===== src/rtl/stopwatch_bcd_core.sv =====
// stopwatch_bcd_core: four-digit BCD stopwatch/timer (XX.XX) with an on-clock
// tick prescaler, start/pause FSM, mode/preset loading and terminal detection.

// One BCD digit step: +1 or -1 when cin is set, with ripple carry/borrow out.
module stopwatch_bcd_digit (
  input  logic [3:0] d,
  input  logic       up,
  input  logic       cin,
  output logic [3:0] nxt,
  output logic       cout
);
  // cout is raised only when this digit wraps (9->0 up, 0->9 down)
  always_comb begin
    nxt  = d;
    cout = 1'b0;
    if (cin) begin
      if (up) begin
        if (d >= 4'd9) begin
          nxt  = 4'd0;
          cout = 1'b1;
        end else begin
          nxt = d + 4'd1;
        end
      end else begin
        if (d == 4'd0) begin
          nxt  = 4'd9;
          cout = 1'b1;
        end else begin
          nxt = d - 4'd1;
        end
      end
    end
  end
endmodule

module stopwatch_bcd_core #(
  parameter int CLK_HZ  = 100_000_000,
  parameter int TICK_HZ = 100
) (
  input  logic       clk,
  input  logic       reset,
  input  logic       start,
  input  logic [1:0] m,
  input  logic [3:0] load1,
  input  logic [3:0] load2,
  output logic [3:0] time3,
  output logic [3:0] time2,
  output logic [3:0] time1,
  output logic [3:0] time0,
  output logic [2:0] state,
  output logic       done
);
  localparam int DIV = CLK_HZ / TICK_HZ;
  localparam int PW  = (DIV > 1) ? $clog2(DIV) : 1;
  localparam int ND  = 4;

  if (DIV < 2) begin : g_div_chk
    $error("stopwatch_bcd_core: CLK_HZ/TICK_HZ must be >= 2");
  end

  typedef enum logic [2:0] {
    IDLE  = 3'b000,
    RUN   = 3'b001,
    PAUSE = 3'b010,
    DONE  = 3'b100
  } state_t;

  state_t               st;
  logic [ND-1:0][3:0]   dig, dig_nxt, preset;
  logic [ND:0]          cy;
  logic [PW-1:0]        presc;
  logic                 start_q, arm, start_rise, tick, dn_q, at_term;

  function automatic logic [3:0] clamp9(input logic [3:0] v);
    return (v > 4'd9) ? 4'd9 : v;
  endfunction

  // Preset value for the current (live) mode and load digits
  always_comb begin
    case (m)
      2'b00:   preset = '0;
      2'b10:   preset = {4'd9, 4'd9, 4'd9, 4'd9};
      default: preset = {clamp9(load1), clamp9(load2), 4'd0, 4'd0};
    endcase
  end

  // Digit ripple chain; a carry/borrow leaving the top digit means every digit
  // already sits at the terminal value (all 9s up, all 0s down).
  assign cy[0] = 1'b1;
  for (genvar i = 0; i < ND; i++) begin : g_dig
    stopwatch_bcd_digit u_dig (
      .d    (dig[i]),
      .up   (~dn_q),
      .cin  (cy[i]),
      .nxt  (dig_nxt[i]),
      .cout (cy[i+1])
    );
  end
  assign at_term = cy[ND];

  // arm blocks the first cycle after reset so a start held through reset
  // release is not mistaken for a fresh rising edge
  always_ff @(posedge clk or negedge reset) begin
    if (!reset) begin
      start_q <= 1'b0;
      arm     <= 1'b0;
    end else begin
      start_q <= start;
      arm     <= 1'b1;
    end
  end

  assign start_rise = start & ~start_q & arm;
  assign tick       = (presc == PW'(DIV - 1));

  // Control FSM with prescaler, digit register and registered done flag
  always_ff @(posedge clk or negedge reset) begin
    if (!reset) begin
      st    <= IDLE;
      dig   <= '0;
      presc <= '0;
      dn_q  <= 1'b0;
      done  <= 1'b0;
    end else begin
      case (st)
        IDLE: begin
          dig <= preset;
          if (start_rise) begin
            st    <= RUN;
            dn_q  <= m[1];
            presc <= '0;
          end
        end
        RUN: begin
          // a start edge wins over a same-cycle tick; the prescaler holds
          if (start_rise) begin
            st <= PAUSE;
          end else begin
            presc <= tick ? '0 : presc + 1'b1;
            if (tick) begin
              if (at_term) begin
                st   <= DONE;
                done <= 1'b1;
              end else begin
                dig <= dig_nxt;
              end
            end
          end
        end
        PAUSE: begin
          if (start_rise) st <= RUN;
        end
        DONE: begin
          if (start_rise) begin
            st   <= IDLE;
            done <= 1'b0;
          end
        end
        default: begin
          st   <= IDLE;
          done <= 1'b0;
        end
      endcase
    end
  end

  assign state = st;
  assign time3 = dig[3];
  assign time2 = dig[2];
  assign time1 = dig[1];
  assign time0 = dig[0];
endmodule


===== config.mk =====
export PLATFORM = ihp-sg13g2
export DESIGN_NAME = stopwatch_bcd_core
export DESIGN_NICKNAME = d
export VERILOG_FILES = /design/src/rtl/stopwatch_bcd_core.sv
export SDC_FILE = /design/constraint.sdc
export NUM_CORES = 1
export LEC_CHECK = 0
export CAP_MARGIN = 15
export CORE_MARGIN = 35
export CORE_UTILIZATION = 45
export DETAILED_ROUTE_END_ITERATION = 6
export DONT_BUFFER_PORTS = 1
export RECOVER_POWER = 50
export SLEW_MARGIN = 20
export SYNTH_ARGS = -nofsm -noshare
export SYNTH_HDL_FRONTEND = slang
export SYNTH_SLANG_ARGS = --single-unit

===== constraint.sdc =====
create_clock -name clk -period 1.85 [get_ports clk]
set_clock_uncertainty 0.05 [all_clocks]
set_input_delay 0.0925 -clock clk [delete_from_list [all_inputs] [get_ports clk]]
set_output_delay 0.0925 -clock clk [all_outputs]
set_load 0.05 [all_outputs]

==> impl_metrics.prom, run 1 <==
# TYPE chip_impl_metric gauge
chip_impl_metric{name="total_design_power",unit="W"} 0.00397
chip_impl_metric{name="slew_headroom",unit="%"} 85.7
chip_impl_metric{name="n_tap_cell",unit=""} 0
chip_impl_metric{name="slew_viols_final",unit=""} 0
chip_impl_metric{name="drive_above_1_share",unit="%"} 4.47
chip_impl_info{name="synthMostInstantiatedCell",value="sg13g2_o21ai_1"} 1
chip_impl_metric{name="timing.final.crit_share",unit="%"} 87.2
chip_impl_metric{name="design.core.area",unit="µm²"} 11600
chip_impl_metric{name="syn_avg_cell_area",unit="µm²"} 14.1
chip_impl_metric{name="cts_sinks",unit=""} 43
chip_impl_metric{name="period_minus_slack",unit="ns"} 1.61
chip_impl_metric{name="total_wirelength",unit="µm"} 10800
chip_impl_metric{name="max_fanout_violation_count",unit=""} 0
chip_impl_metric{name="route.antenna.remaining_nets",unit=""} 0
chip_impl_metric{name="syn-cell-area",unit="µm²"} 5400
chip_impl_metric{name="floorplan.die_area",unit="µm²"} 32200
chip_impl_metric{name="cellLeakagePower",unit="nW"} 380
chip_impl_metric{name="routed-wl-metal4",unit="µm"} 179
chip_impl_info{name="worstPathCellList",value="nand4_1 > nand3b_1 > nor4_2 > o21ai_1 > a21oi_2 > mux2_1"} 1
chip_impl_metric{name="vias",unit=""} 2795
chip_impl_metric{name="largest_net_degree_at_the_start_of_global_routing",unit=""} 44
chip_impl_info{name="sort_of_element_at_the_start_of_the_critical_path",value="flip-flop"} 1
chip_impl_metric{name="timing.final.hold_violations",unit=""} 0
chip_impl_metric{name="worst-path-buf-inv",unit=""} 0
chip_impl_info{name="clock_tree.root_cell",value="sg13g2_buf_4"} 1
chip_impl_metric{name="max-cap-violations",unit=""} 0
chip_impl_metric{name="yosysUniqueCellTypes",unit=""} 33
chip_impl_metric{name="timing_worst_slew_pin_value",unit="ns"} 0.358
chip_impl_metric{name="drt_drc_violations_left",unit=""} 0
chip_impl_metric{name="setup_viol",unit=""} 0
chip_impl_metric{name="max_stage_delay",unit="ns"} 0.31
chip_impl_info{name="cpMaxStageDelayCell",value="sg13g2_nor4_2"} 1
chip_impl_info{name="cts_tree",value="done"} 1
chip_impl_metric{name="cts_buffers",unit=""} 9
chip_impl_metric{name="ys_ff_latch",unit=""} 43
chip_impl_info{name="synth_common_cells",value="sg13g2_o21ai_1, sg13g2_dfrbpq_1, sg13g2_nor2_1, sg13g2_buf_1, sg13g2_nand2_1"} 1
chip_impl_info{name="crit_family",value="simple AND/OR/NAND/NOR gates"} 1
chip_impl_metric{name="synth.net_count",unit=""} 395
chip_impl_info{name="highest-signal-layer",value="Metal4"} 1
chip_impl_metric{name="initial_core_util",unit="%"} 46.6
chip_impl_metric{name="grt_pass1_vias",unit=""} 2702
chip_impl_metric{name="required",unit="ns"} 1.92
chip_impl_metric{name="max-vdd-ir-drop",unit="mV"} 9.40
chip_impl_info{name="rsz0062_at_grt",value="no"} 1
chip_impl_metric{name="vias_per_cell",unit=""} 6.58
chip_impl_metric{name="arrival",unit="ns"} 1.69
chip_impl_metric{name="global_route.usage.total",unit="%"} 4.49
chip_impl_metric{name="chipWidth",unit="µm"} 180
chip_impl_metric{name="max_clk_rate",unit="GHz"} 0.620
chip_impl_metric{name="grt_overflow",unit=""} 0
chip_impl_metric{name="final.setup.tns",unit="ns"} 0
chip_impl_metric{name="yosysTopAreaCellShare",unit="%"} 39.0
chip_impl_info{name="setup.worst_path.class",value="reg -> reg"} 1
chip_impl_metric{name="worst_skew_pair.late_latency",unit="ns"} 0.24
chip_impl_metric{name="avgRoutedWirePerCell",unit="µm"} 25.4
chip_impl_metric{name="fin_worst_hold_slack",unit="ns"} 0.0362
chip_impl_metric{name="fp.dieH",unit="µm"} 180
chip_impl_metric{name="drt_first_iter_violations",unit=""} 162
chip_impl_metric{name="ctsHtreeMaxLevel",unit=""} 3
chip_impl_info{name="hold_path.class",value="in -> reg"} 1
chip_impl_metric{name="antenna_found_initial",unit=""} 0
chip_impl_info{name="yosys-top-cells-area",value="sg13g2_dfrbpq_1, sg13g2_o21ai_1, sg13g2_nor2_1"} 1
chip_impl_info{name="synth_flop_cell",value="sg13g2_dfrbpq_1"} 1
chip_impl_metric{name="cp_max_fo",unit=""} 7
chip_impl_metric{name="post-dp-hpwl",unit="µm"} 8120
chip_impl_metric{name="synthCells",unit=""} 382
chip_impl_metric{name="syn2layout_area_growth",unit="%"} 7.53
chip_impl_metric{name="wl_metal3",unit="µm"} 5450
chip_impl_metric{name="antenna-diode-count",unit=""} 0
chip_impl_metric{name="power_density",unit="nW/µm²"} 684
chip_impl_metric{name="detail_route.first_pass.iterations",unit=""} 4
chip_impl_metric{name="seq_area_frac_synth",unit="%"} 39.0
chip_impl_metric{name="gp_congestion",unit=""} 0.512
chip_impl_metric{name="postCtsResizedCells",unit=""} 0
chip_impl_metric{name="number_of_warnings_printed_during_yosys_synthesis",unit=""} 1
chip_impl_metric{name="max-clock-path-buffers",unit=""} 2
chip_impl_metric{name="buffer_ports.inserted",unit=""} 0
chip_impl_metric{name="wl_metal2",unit="µm"} 5160
chip_impl_metric{name="layout.nets",unit=""} 435
chip_impl_metric{name="io_pins",unit=""} 33
chip_impl_metric{name="placementRows",unit=""} 28
chip_impl_metric{name="cts.reportedPaths.clkPinSlew",unit="ns"} 0.04
chip_impl_info{name="post-synth-top-area-cell",value="sg13g2_dfrbpq_1"} 1
chip_impl_metric{name="wire_length_of_the_first_global_routing_pass",unit="µm"} 16600
chip_impl_info{name="run_status",value="complete, no violations"} 1
chip_impl_info{name="worst_setup_path_end_kind",value="flip-flop"} 1
## logic make-up (layout without fill, tap and decap cells)
logic type	Yosys count	count (layout)	share of synthesized area (%)
AOI/OAI and AO/OA	92	92	17.0
xor gates and xnor gates	15	15	4.03
buffers and inverters	41	84	5.01
DFF	43	43	39.0
muxes	13	13	4.37
other	1	1	0.134
and+or+nand+nor	177	177	30.5
## sequential cells by signal (all words and copies together), names as in the netlist
signal	flops
presc	20
dn_q	1
state	3
start_q	1
time1	4
time0	4
done	1
arm	1
time2	4
time3	4
## worst paths after layout
check	endpoint	start	slack (ns)	depth (start not counted)
worst max-delay path	time0[0]	presc[0]	0.24	6
worst min-delay path	time3[1]	load1[1]	0.04	3
worst max register to register	time0[0]	presc[0]	0.24	6
worst min register to register	state[1]	state[2]	0.23	1
max in group asynchronous	presc[17]	reset	0.59	5
min in group asynchronous	time2[3]	reset	0.42	2
## layer usage
layer / track usage (%) / vias up
Metal5: 0 / -
Metal1: - / 1467
Metal4: 0 / 0
Metal2: 10.1 / 1283
Metal3: 8.06 / 45
## where the power goes
group | switching, W | internal, W
Sequential | 0.000140 | 0.00156
Clock | 0.000219 | 0.000187
Combinational | 0.00118 | 0.000687
## layout make-up
cell class	count	area, µm²
Clock buffer	9	131
Clock inverter	5	27.2
Fill cell	699	5780
Inverter	16	88.9
Multi-Input combinational cell	297	3010
Sequential cell	43	2110
Tie cell	1	7.26
Timing Repair Buffer	54	430
## placed cells by master (no fill, tap or decap), types with 16 or more instances in the layout
cell / n
sg13g2_buf_1: 48
sg13g2_inv_1: 20
sg13g2_nor2_1: 34
sg13g2_a22oi_1: 18
sg13g2_nand3_1: 16
sg13g2_nor3_1: 17
sg13g2_dfrbpq_1: 43
sg13g2_nor2b_1: 22
sg13g2_o21ai_1: 46
sg13g2_a21oi_1: 17
sg13g2_nand2_1: 24
## worst min-delay path, cell delays in order
cell,delay (ns)
sg13g2_nand3_1,0.03
sg13g2_o21ai_1,0.04
sg13g2_mux2_1,0.12
## stage by stage
| stage | utilization [%] | cell area [µm²] | setup slack, ns | instances |
|---|---|---|---|---|
| finish | 50.1 | 5800 | 0.236 | 425 |
| detailed placement | 47.9 | 5550 | 0.252 | 401 |
| CTS | 49.7 | 5750 | 0.232 | 418 |
| global route | 50.1 | 5800 | 0.0778 | 425 |
| floorplan | - | 5400 | 0.258 | 382 |
| global placement | 47.9 | 5550 | 0.280 | 401 |
## timing repair
item,CTS,global route
endpoints found under the hold margin,45,0
hold buffers,3,0
setup buffers,0,0
No activity file was read; power rests on OpenSTA's default activity.
==> run 2, diff against run 1 <==
--- a/config.mk
+++ b/config.mk
@@ -6,12 +6,12 @@
 export NUM_CORES = 1
 export LEC_CHECK = 0
 export CAP_MARGIN = 15
+export CORE_ASPECT_RATIO = 1.1
 export CORE_MARGIN = 35
 export CORE_UTILIZATION = 45
 export DETAILED_ROUTE_END_ITERATION = 6
 export DONT_BUFFER_PORTS = 1
 export RECOVER_POWER = 50
-export SLEW_MARGIN = 20
 export SYNTH_ARGS = -nofsm -noshare
 export SYNTH_HDL_FRONTEND = slang
 export SYNTH_SLANG_ARGS = --single-unit
==> run 2 against run 1 <==
Combinational power is essentially flat. Sequential share of layout area shrank 0.16 points. First-iteration DRC count shrank 3.7%. Via count grew 2.1%. Power grew 0.47%. Clock power is essentially flat. Worst hold slack lost 0.0092 ns. Register-to-register slack is essentially flat. Critical path depth grew 1. Die area is essentially flat. Flip-flop and latch count is the same. Final cell count grew 0.94%. Critical path type unchanged. Highest routed layer unchanged.
==> impl_metrics.prom, run 2 (same netlist as run 1, synthesis figures left out) <==
# TYPE chip_impl_metric gauge
chip_impl_metric{name="cts_sinks",unit=""} 43
chip_impl_metric{name="placementRows",unit=""} 29
chip_impl_metric{name="slew_viols_final",unit=""} 0
chip_impl_metric{name="antenna-diode-count",unit=""} 0
chip_impl_metric{name="power_density",unit="nW/µm²"} 685
chip_impl_metric{name="cellLeakagePower",unit="nW"} 369
chip_impl_info{name="layout.cells.most_common",value="sg13g2_buf_1"} 1
chip_impl_metric{name="cts.reportedPaths.clkPinSlew",unit="ns"} 0.05
chip_impl_metric{name="wire_length_of_the_first_global_routing_pass",unit="µm"} 17400
chip_impl_info{name="cpMaxStageDelayCell",value="sg13g2_and4_1"} 1
chip_impl_metric{name="io_pins",unit=""} 33
chip_impl_metric{name="grt_pass1_vias",unit=""} 2719
chip_impl_metric{name="timing_worst_slew_pin_value",unit="ns"} 0.387
chip_impl_metric{name="routed-wl-metal4",unit="µm"} 457
chip_impl_metric{name="max-cap-violations",unit=""} 0
chip_impl_info{name="cp_common_cell",value="sg13g2_nand4_1"} 1
chip_impl_info{name="setup.worst_path.class",value="reg -> reg"} 1
chip_impl_metric{name="cp_max_fo",unit=""} 6
chip_impl_metric{name="vias_per_cell",unit=""} 6.65
chip_impl_metric{name="worst_skew_pair.late_latency",unit="ns"} 0.24
chip_impl_info{name="highest-signal-layer",value="Metal4"} 1
chip_impl_metric{name="avgRoutedWirePerCell",unit="µm"} 26.4
chip_impl_metric{name="grt_overflow",unit=""} 0
chip_impl_metric{name="required",unit="ns"} 1.93
chip_impl_metric{name="period_minus_slack",unit="ns"} 1.62
chip_impl_info{name="clock_tree.root_cell",value="sg13g2_buf_4"} 1
chip_impl_metric{name="post_dp_cell_area",unit="µm²"} 5560
chip_impl_metric{name="max_fanout_violation_count",unit=""} 0
chip_impl_metric{name="detail_route.first_pass.iterations",unit=""} 5
chip_impl_metric{name="vias",unit=""} 2854
chip_impl_metric{name="drive_above_1_share",unit="%"} 3.96
chip_impl_metric{name="cts_buffers",unit=""} 9
chip_impl_info{name="hold_path.class",value="in -> reg"} 1
chip_impl_metric{name="buffer_ports.inserted",unit=""} 0
chip_impl_info{name="largest-register",value="presc"} 1
chip_impl_metric{name="max-vdd-ir-drop",unit="mV"} 4.69
chip_impl_metric{name="final.setup.tns",unit="ns"} 0
chip_impl_metric{name="largest_register_ffs",unit=""} 20
chip_impl_metric{name="setup_viol",unit=""} 0
chip_impl_metric{name="finalCoreUtilization",unit="%"} 51.1
chip_impl_metric{name="route.antenna.remaining_nets",unit=""} 0
chip_impl_metric{name="max_stage_delay",unit="ns"} 0.28
chip_impl_info{name="worst_setup_path_end_kind",value="flip-flop"} 1
chip_impl_metric{name="floorplan.die_area",unit="µm²"} 32200
chip_impl_metric{name="post-dp-hpwl",unit="µm"} 8300
chip_impl_metric{name="drt_first_iter_violations",unit=""} 156
chip_impl_metric{name="total_wirelength",unit="µm"} 11300
chip_impl_metric{name="max_clk_rate",unit="GHz"} 0.617
chip_impl_metric{name="gp_congestion",unit=""} 0.533
chip_impl_metric{name="antenna_found_initial",unit=""} 0
chip_impl_info{name="layout_common_cells",value="sg13g2_buf_1, sg13g2_o21ai_1, sg13g2_dfrbpq_1, sg13g2_nor2_1, sg13g2_nand2_1"} 1
chip_impl_metric{name="n_tap_cell",unit=""} 0
chip_impl_metric{name="timing.final.hold_violations",unit=""} 0
chip_impl_metric{name="syn2layout_area_growth",unit="%"} 8.00
chip_impl_info{name="run_status",value="complete, no violations"} 1
chip_impl_metric{name="max-clock-path-buffers",unit=""} 2
chip_impl_metric{name="drt_drc_violations_left",unit=""} 0
chip_impl_metric{name="fp.dieH",unit="µm"} 185
chip_impl_info{name="sort_of_element_at_the_start_of_the_critical_path",value="flip-flop"} 1
chip_impl_info{name="cts_tree",value="done"} 1
chip_impl_metric{name="design.core.area",unit="µm²"} 11400
chip_impl_metric{name="fin_ws",unit="ns"} 0.229
chip_impl_metric{name="initial_core_util",unit="%"} 47.3
chip_impl_metric{name="total_design_power",unit="W"} 0.00399
chip_impl_metric{name="slew_headroom",unit="%"} 84.6
chip_impl_metric{name="wl_metal2",unit="µm"} 5740
chip_impl_info{name="worstPathCellList",value="nand4_1 > buf_1 > nor4_2 > and4_1 > nand4_1 > or3_1 > a21oi_1"} 1
chip_impl_metric{name="ctsHtreeMaxLevel",unit=""} 3
chip_impl_metric{name="layout.nets",unit=""} 439
chip_impl_metric{name="arrival",unit="ns"} 1.70
chip_impl_metric{name="chipWidth",unit="µm"} 174
chip_impl_metric{name="postCtsResizedCells",unit=""} 0
chip_impl_metric{name="global_route.usage.total",unit="%"} 4.60
chip_impl_metric{name="final_design_area_no_fill",unit="µm²"} 5830
chip_impl_metric{name="pre_cts_ws",unit="ns"} 0.239
chip_impl_metric{name="layout.filler_cells",unit=""} 681
chip_impl_info{name="rsz0062_at_grt",value="no"} 1
chip_impl_metric{name="wl_metal3",unit="µm"} 5140
chip_impl_metric{name="largest_net_degree_at_the_start_of_global_routing",unit=""} 44
chip_impl_metric{name="timing.final.crit_share",unit="%"} 87.6
==> run 2: cell count changes in the layout (fill, tap and decap cells not counted) <==
cell          change
sg13g2_buf_1      +6
sg13g2_buf_2      -2
==> run 2: worst max-delay path, delay by kind of cell, from the launching register on <==
family	cells	cell delay (ns)
and+or+nand+nor	5	1.05
AOI/OAI and AO/OA	1	0.07
buffers and inverters	1	0.13
DFF	1	0.21
==> run 2: through the flow <==
step,hold slack (ns),cells
floorplan,0.0747,382
global placement,0.0763,404
finish,0.0270,429
detailed placement,0.0765,404
global route,0.0111,429
CTS,0.0107,421
==> run 2: final timing paths <==
| path | start | to | slack, ns | cells after the start |
|---|---|---|---|---|
| max reg2reg | presc[4] | presc[19] | 0.23 | 7 |
| max in group asynchronous | reset | dn_q | 0.72 | 4 |
| min | load1[1] | time3[1] | 0.03 | 3 |
| min in group asynchronous | reset | time3[2] | 0.42 | 2 |
| max | presc[4] | presc[19] | 0.23 | 7 |
| min reg2reg | presc[18] | presc[18] | 0.27 | 1 |
==> run 2: what timing repair did <==
action	4_1_cts	5_1_grt
setup buffers	0	0
hold buffers	3	0
hold endpoints to repair	45	0
==> run 2: metal layers <==
metal   GRT usage (%)  vias up
Metal1              -     1475
Metal2           11.4     1303
Metal3           7.45       76
Metal4              0        0
Metal5              0        -
==> run 2: cell type report <==
| type | count | area, µm² | area share (%) |
|---|---|---|---|
| Clock buffer | 9 | 131 | 2.24 |
| Clock inverter | 5 | 27.2 | 0.467 |
| Inverter | 16 | 88.9 | 1.53 |
| Multi-Input combinational cell | 297 | 3010 | 51.7 |
| Sequential cell | 43 | 2110 | 36.1 |
| Tie cell | 1 | 7.26 | 0.124 |
| Timing Repair Buffer | 58 | 455 | 7.81 |
==> run 2: report_power, final <==
part           internal [W]  switching [W]
combinational      0.000693        0.00119
sequential          0.00156       0.000138
clock              0.000187       0.000221
total               0.00244        0.00155
==> run 3, diff against run 2 <==
--- a/config.mk
+++ b/config.mk
@@ -12,6 +12,7 @@
 export DETAILED_ROUTE_END_ITERATION = 6
 export DONT_BUFFER_PORTS = 1
 export RECOVER_POWER = 50
+export REMOVE_ABC_BUFFERS = 1
 export SYNTH_ARGS = -nofsm -noshare
 export SYNTH_HDL_FRONTEND = slang
 export SYNTH_SLANG_ARGS = --single-unit
==> run 3 against run 2 <==
Critical path depth down 1. Non-clock buffer count fell by 4. Combinational power shrank 2%. Register-to-register slack got worse by 0.04 ns. Flip-flop and latch count stayed put. Worst setup slack got worse by 0.036 ns. Via count down 0.32%. Power is 0.42% lower. Critical endpoint is now time0[0]. Largest power group unchanged.
==> impl_metrics.prom, run 3 (same netlist as run 1, synthesis figures left out) <==
# TYPE chip_impl_metric gauge
chip_impl_metric{name="post_dp_cell_area",unit="µm²"} 5530
chip_impl_metric{name="max-cap-violations",unit=""} 0
chip_impl_info{name="hold_path.class",value="in -> reg"} 1
chip_impl_info{name="sort_of_element_at_the_start_of_the_critical_path",value="flip-flop"} 1
chip_impl_metric{name="largest_register_ffs",unit=""} 20
chip_impl_metric{name="period_minus_slack",unit="ns"} 1.66
chip_impl_info{name="cts_tree",value="done"} 1
chip_impl_metric{name="cts.reportedPaths.clkPinSlew",unit="ns"} 0.05
chip_impl_metric{name="fin_worst_hold_slack",unit="ns"} 0.0293
chip_impl_metric{name="fp.dieH",unit="µm"} 185
chip_impl_metric{name="max_clk_rate",unit="GHz"} 0.603
chip_impl_metric{name="fin_ws",unit="ns"} 0.193
chip_impl_metric{name="final.setup.tns",unit="ns"} 0
chip_impl_info{name="worstPathCellList",value="nand4_1 > nand3b_1 > nor4_2 > o21ai_1 > a21oi_2 > mux2_1"} 1
chip_impl_info{name="rsz0062_at_grt",value="no"} 1
chip_impl_metric{name="route.antenna.remaining_nets",unit=""} 0
chip_impl_metric{name="timing.critical_path.depth",unit=""} 6
chip_impl_info{name="clock_tree.root_cell",value="sg13g2_buf_4"} 1
chip_impl_metric{name="buffer_ports.inserted",unit=""} 0
chip_impl_metric{name="cts_sinks",unit=""} 43
chip_impl_metric{name="grt_overflow",unit=""} 0
chip_impl_metric{name="timing_worst_slew_pin_value",unit="ns"} 0.498
chip_impl_info{name="timing.critical_path.from",value="presc[0]"} 1
chip_impl_metric{name="antenna_found_initial",unit=""} 0
chip_impl_metric{name="post-cts-setup-buffer-count",unit=""} 0
chip_impl_metric{name="wire_length_of_the_first_global_routing_pass",unit="µm"} 17100
chip_impl_metric{name="syn2layout_area_growth",unit="%"} 7.39
chip_impl_metric{name="n_tap_cell",unit=""} 0
chip_impl_metric{name="cp_max_fo",unit=""} 7
chip_impl_metric{name="cellLeakagePower",unit="nW"} 371
chip_impl_metric{name="total_wirelength",unit="µm"} 11100
chip_impl_metric{name="drt_drc_violations_left",unit=""} 0
chip_impl_metric{name="ctsHtreeMaxLevel",unit=""} 3
chip_impl_info{name="reg2reg_from",value="presc[0]"} 1
chip_impl_metric{name="antenna-diode-count",unit=""} 0
chip_impl_info{name="crit_family",value="simple AND/OR/NAND/NOR gates"} 1
chip_impl_metric{name="design.core.area",unit="µm²"} 11400
chip_impl_metric{name="placementRows",unit=""} 29
chip_impl_metric{name="worst-path-buf-inv",unit=""} 0
chip_impl_metric{name="detail_route.first_pass.iterations",unit=""} 4
chip_impl_metric{name="worst_skew_pair.late_latency",unit="ns"} 0.23
chip_impl_metric{name="max-clock-path-buffers",unit=""} 2
chip_impl_metric{name="reg2regPathDepth",unit=""} 6
chip_impl_metric{name="slew_headroom",unit="%"} 80.1
chip_impl_metric{name="drt_first_iter_violations",unit=""} 171
chip_impl_metric{name="ff2ff_setup_slack",unit="ns"} 0.19
chip_impl_metric{name="post-dp-hpwl",unit="µm"} 8340
chip_impl_info{name="layout_common_cells",value="sg13g2_buf_1, sg13g2_o21ai_1, sg13g2_dfrbpq_1, sg13g2_nor2_1, sg13g2_nand2_1"} 1
chip_impl_metric{name="power_density",unit="nW/µm²"} 686
chip_impl_metric{name="drive_above_1_share",unit="%"} 4.24
chip_impl_metric{name="cts_hold_buffers",unit=""} 3
chip_impl_metric{name="total_design_power",unit="W"} 0.00397
chip_impl_metric{name="floorplan.die_area",unit="µm²"} 32200
chip_impl_metric{name="pre_cts_ws",unit="ns"} 0.177
chip_impl_info{name="layout.cells.most_common",value="sg13g2_buf_1"} 1
chip_impl_metric{name="io_pins",unit=""} 33
chip_impl_metric{name="timing.final.crit_share",unit="%"} 89.6
chip_impl_metric{name="cts_buffers",unit=""} 9
chip_impl_metric{name="grt_pass1_vias",unit=""} 2697
chip_impl_metric{name="timing.final.hold_violations",unit=""} 0
chip_impl_metric{name="vias",unit=""} 2845
chip_impl_metric{name="postCtsResizedCells",unit=""} 0
chip_impl_metric{name="avgRoutedWirePerCell",unit="µm"} 26.1
chip_impl_info{name="regToRegEndpoint",value="time0[0]"} 1
chip_impl_metric{name="max-vdd-ir-drop",unit="mV"} 7.17
chip_impl_metric{name="slew_viols_final",unit=""} 0
chip_impl_info{name="cpMaxStageDelayCell",value="sg13g2_nor4_2"} 1
chip_impl_metric{name="vias_per_cell",unit=""} 6.69
chip_impl_info{name="crit_end",value="time0[0]"} 1
chip_impl_info{name="run_status",value="complete, no violations"} 1
chip_impl_metric{name="max_fanout_violation_count",unit=""} 0
chip_impl_metric{name="required",unit="ns"} 1.92
chip_impl_metric{name="chipWidth",unit="µm"} 174
chip_impl_info{name="largest-register",value="presc"} 1
chip_impl_metric{name="global_route.usage.total",unit="%"} 4.56
chip_impl_metric{name="final_design_area_no_fill",unit="µm²"} 5800
chip_impl_info{name="worst_setup_path_end_kind",value="flip-flop"} 1
chip_impl_metric{name="setup_viol",unit=""} 0
chip_impl_metric{name="largest_net_degree_at_the_start_of_global_routing",unit=""} 44
chip_impl_metric{name="max_stage_delay",unit="ns"} 0.34
chip_impl_info{name="setup.worst_path.class",value="reg -> reg"} 1
chip_impl_metric{name="initial_core_util",unit="%"} 47.3
chip_impl_metric{name="layout.nets",unit=""} 435
chip_impl_metric{name="gp_congestion",unit=""} 0.503
chip_impl_metric{name="arrival",unit="ns"} 1.72
## run 3: cell types whose count changed in the layout (fill, tap and decap cells not counted)
cell | previous run | this run
sg13g2_buf_2 | 0 | 2
sg13g2_buf_1 | 54 | 49
sg13g2_buf_4 | 10 | 9
## run 3: power breakdown
group          switching [W]  internal (W)
registers           0.000160       0.00156
logic                0.00117      0.000677
clock network       0.000216      0.000187
total                0.00155       0.00242
## run 3: layout make-up
cell class                 count  area, µm²
tie                            1       7.26
inverter                      16       88.9
timing repair buffer          54        423
sequential                    43       2110
fill                         689       5620
clock buffer                   9        131
multi-input combinational    297       3010
clock inverter                 5       27.2
## run 3: tightest hold or removal path: stages
cell	delay, ns
sg13g2_nand3_1	0.03
sg13g2_o21ai_1	0.05
sg13g2_mux2_1	0.11
## run 3: stage by stage
step,cells,utilization [%]
3_5_place_dp,400,48.5
2_1_floorplan,357,-
4_1_cts,417,50.3
5_1_grt,425,50.8
6_report,425,50.8
3_3_place_gp,400,48.5
## run 3: worst min path at each step
| stage | start | to | slack, ns | cells after the start |
|---|---|---|---|---|
| 2_1_floorplan | start | start_q | 0.07 | 0 |
| 5_1_grt | load2[1] | time2[1] | 0.02 | 3 |
| 3_5_place_dp | start | start_q | 0.08 | 0 |
| 4_1_cts | load2[2] | time2[2] | 0.008 | 3 |
| 3_3_place_gp | start | start_q | 0.08 | 0 |
| 6_report | load2[2] | time2[2] | 0.03 | 3 |
## run 3: routing by layer
metal   wire [µm]  track usage [%]  up-vias
Metal5          0                0        -
Metal4        358            0.397        0
Metal3       5300             7.75       56
Metal2       5460             10.4     1321
Metal1          -                -     1468
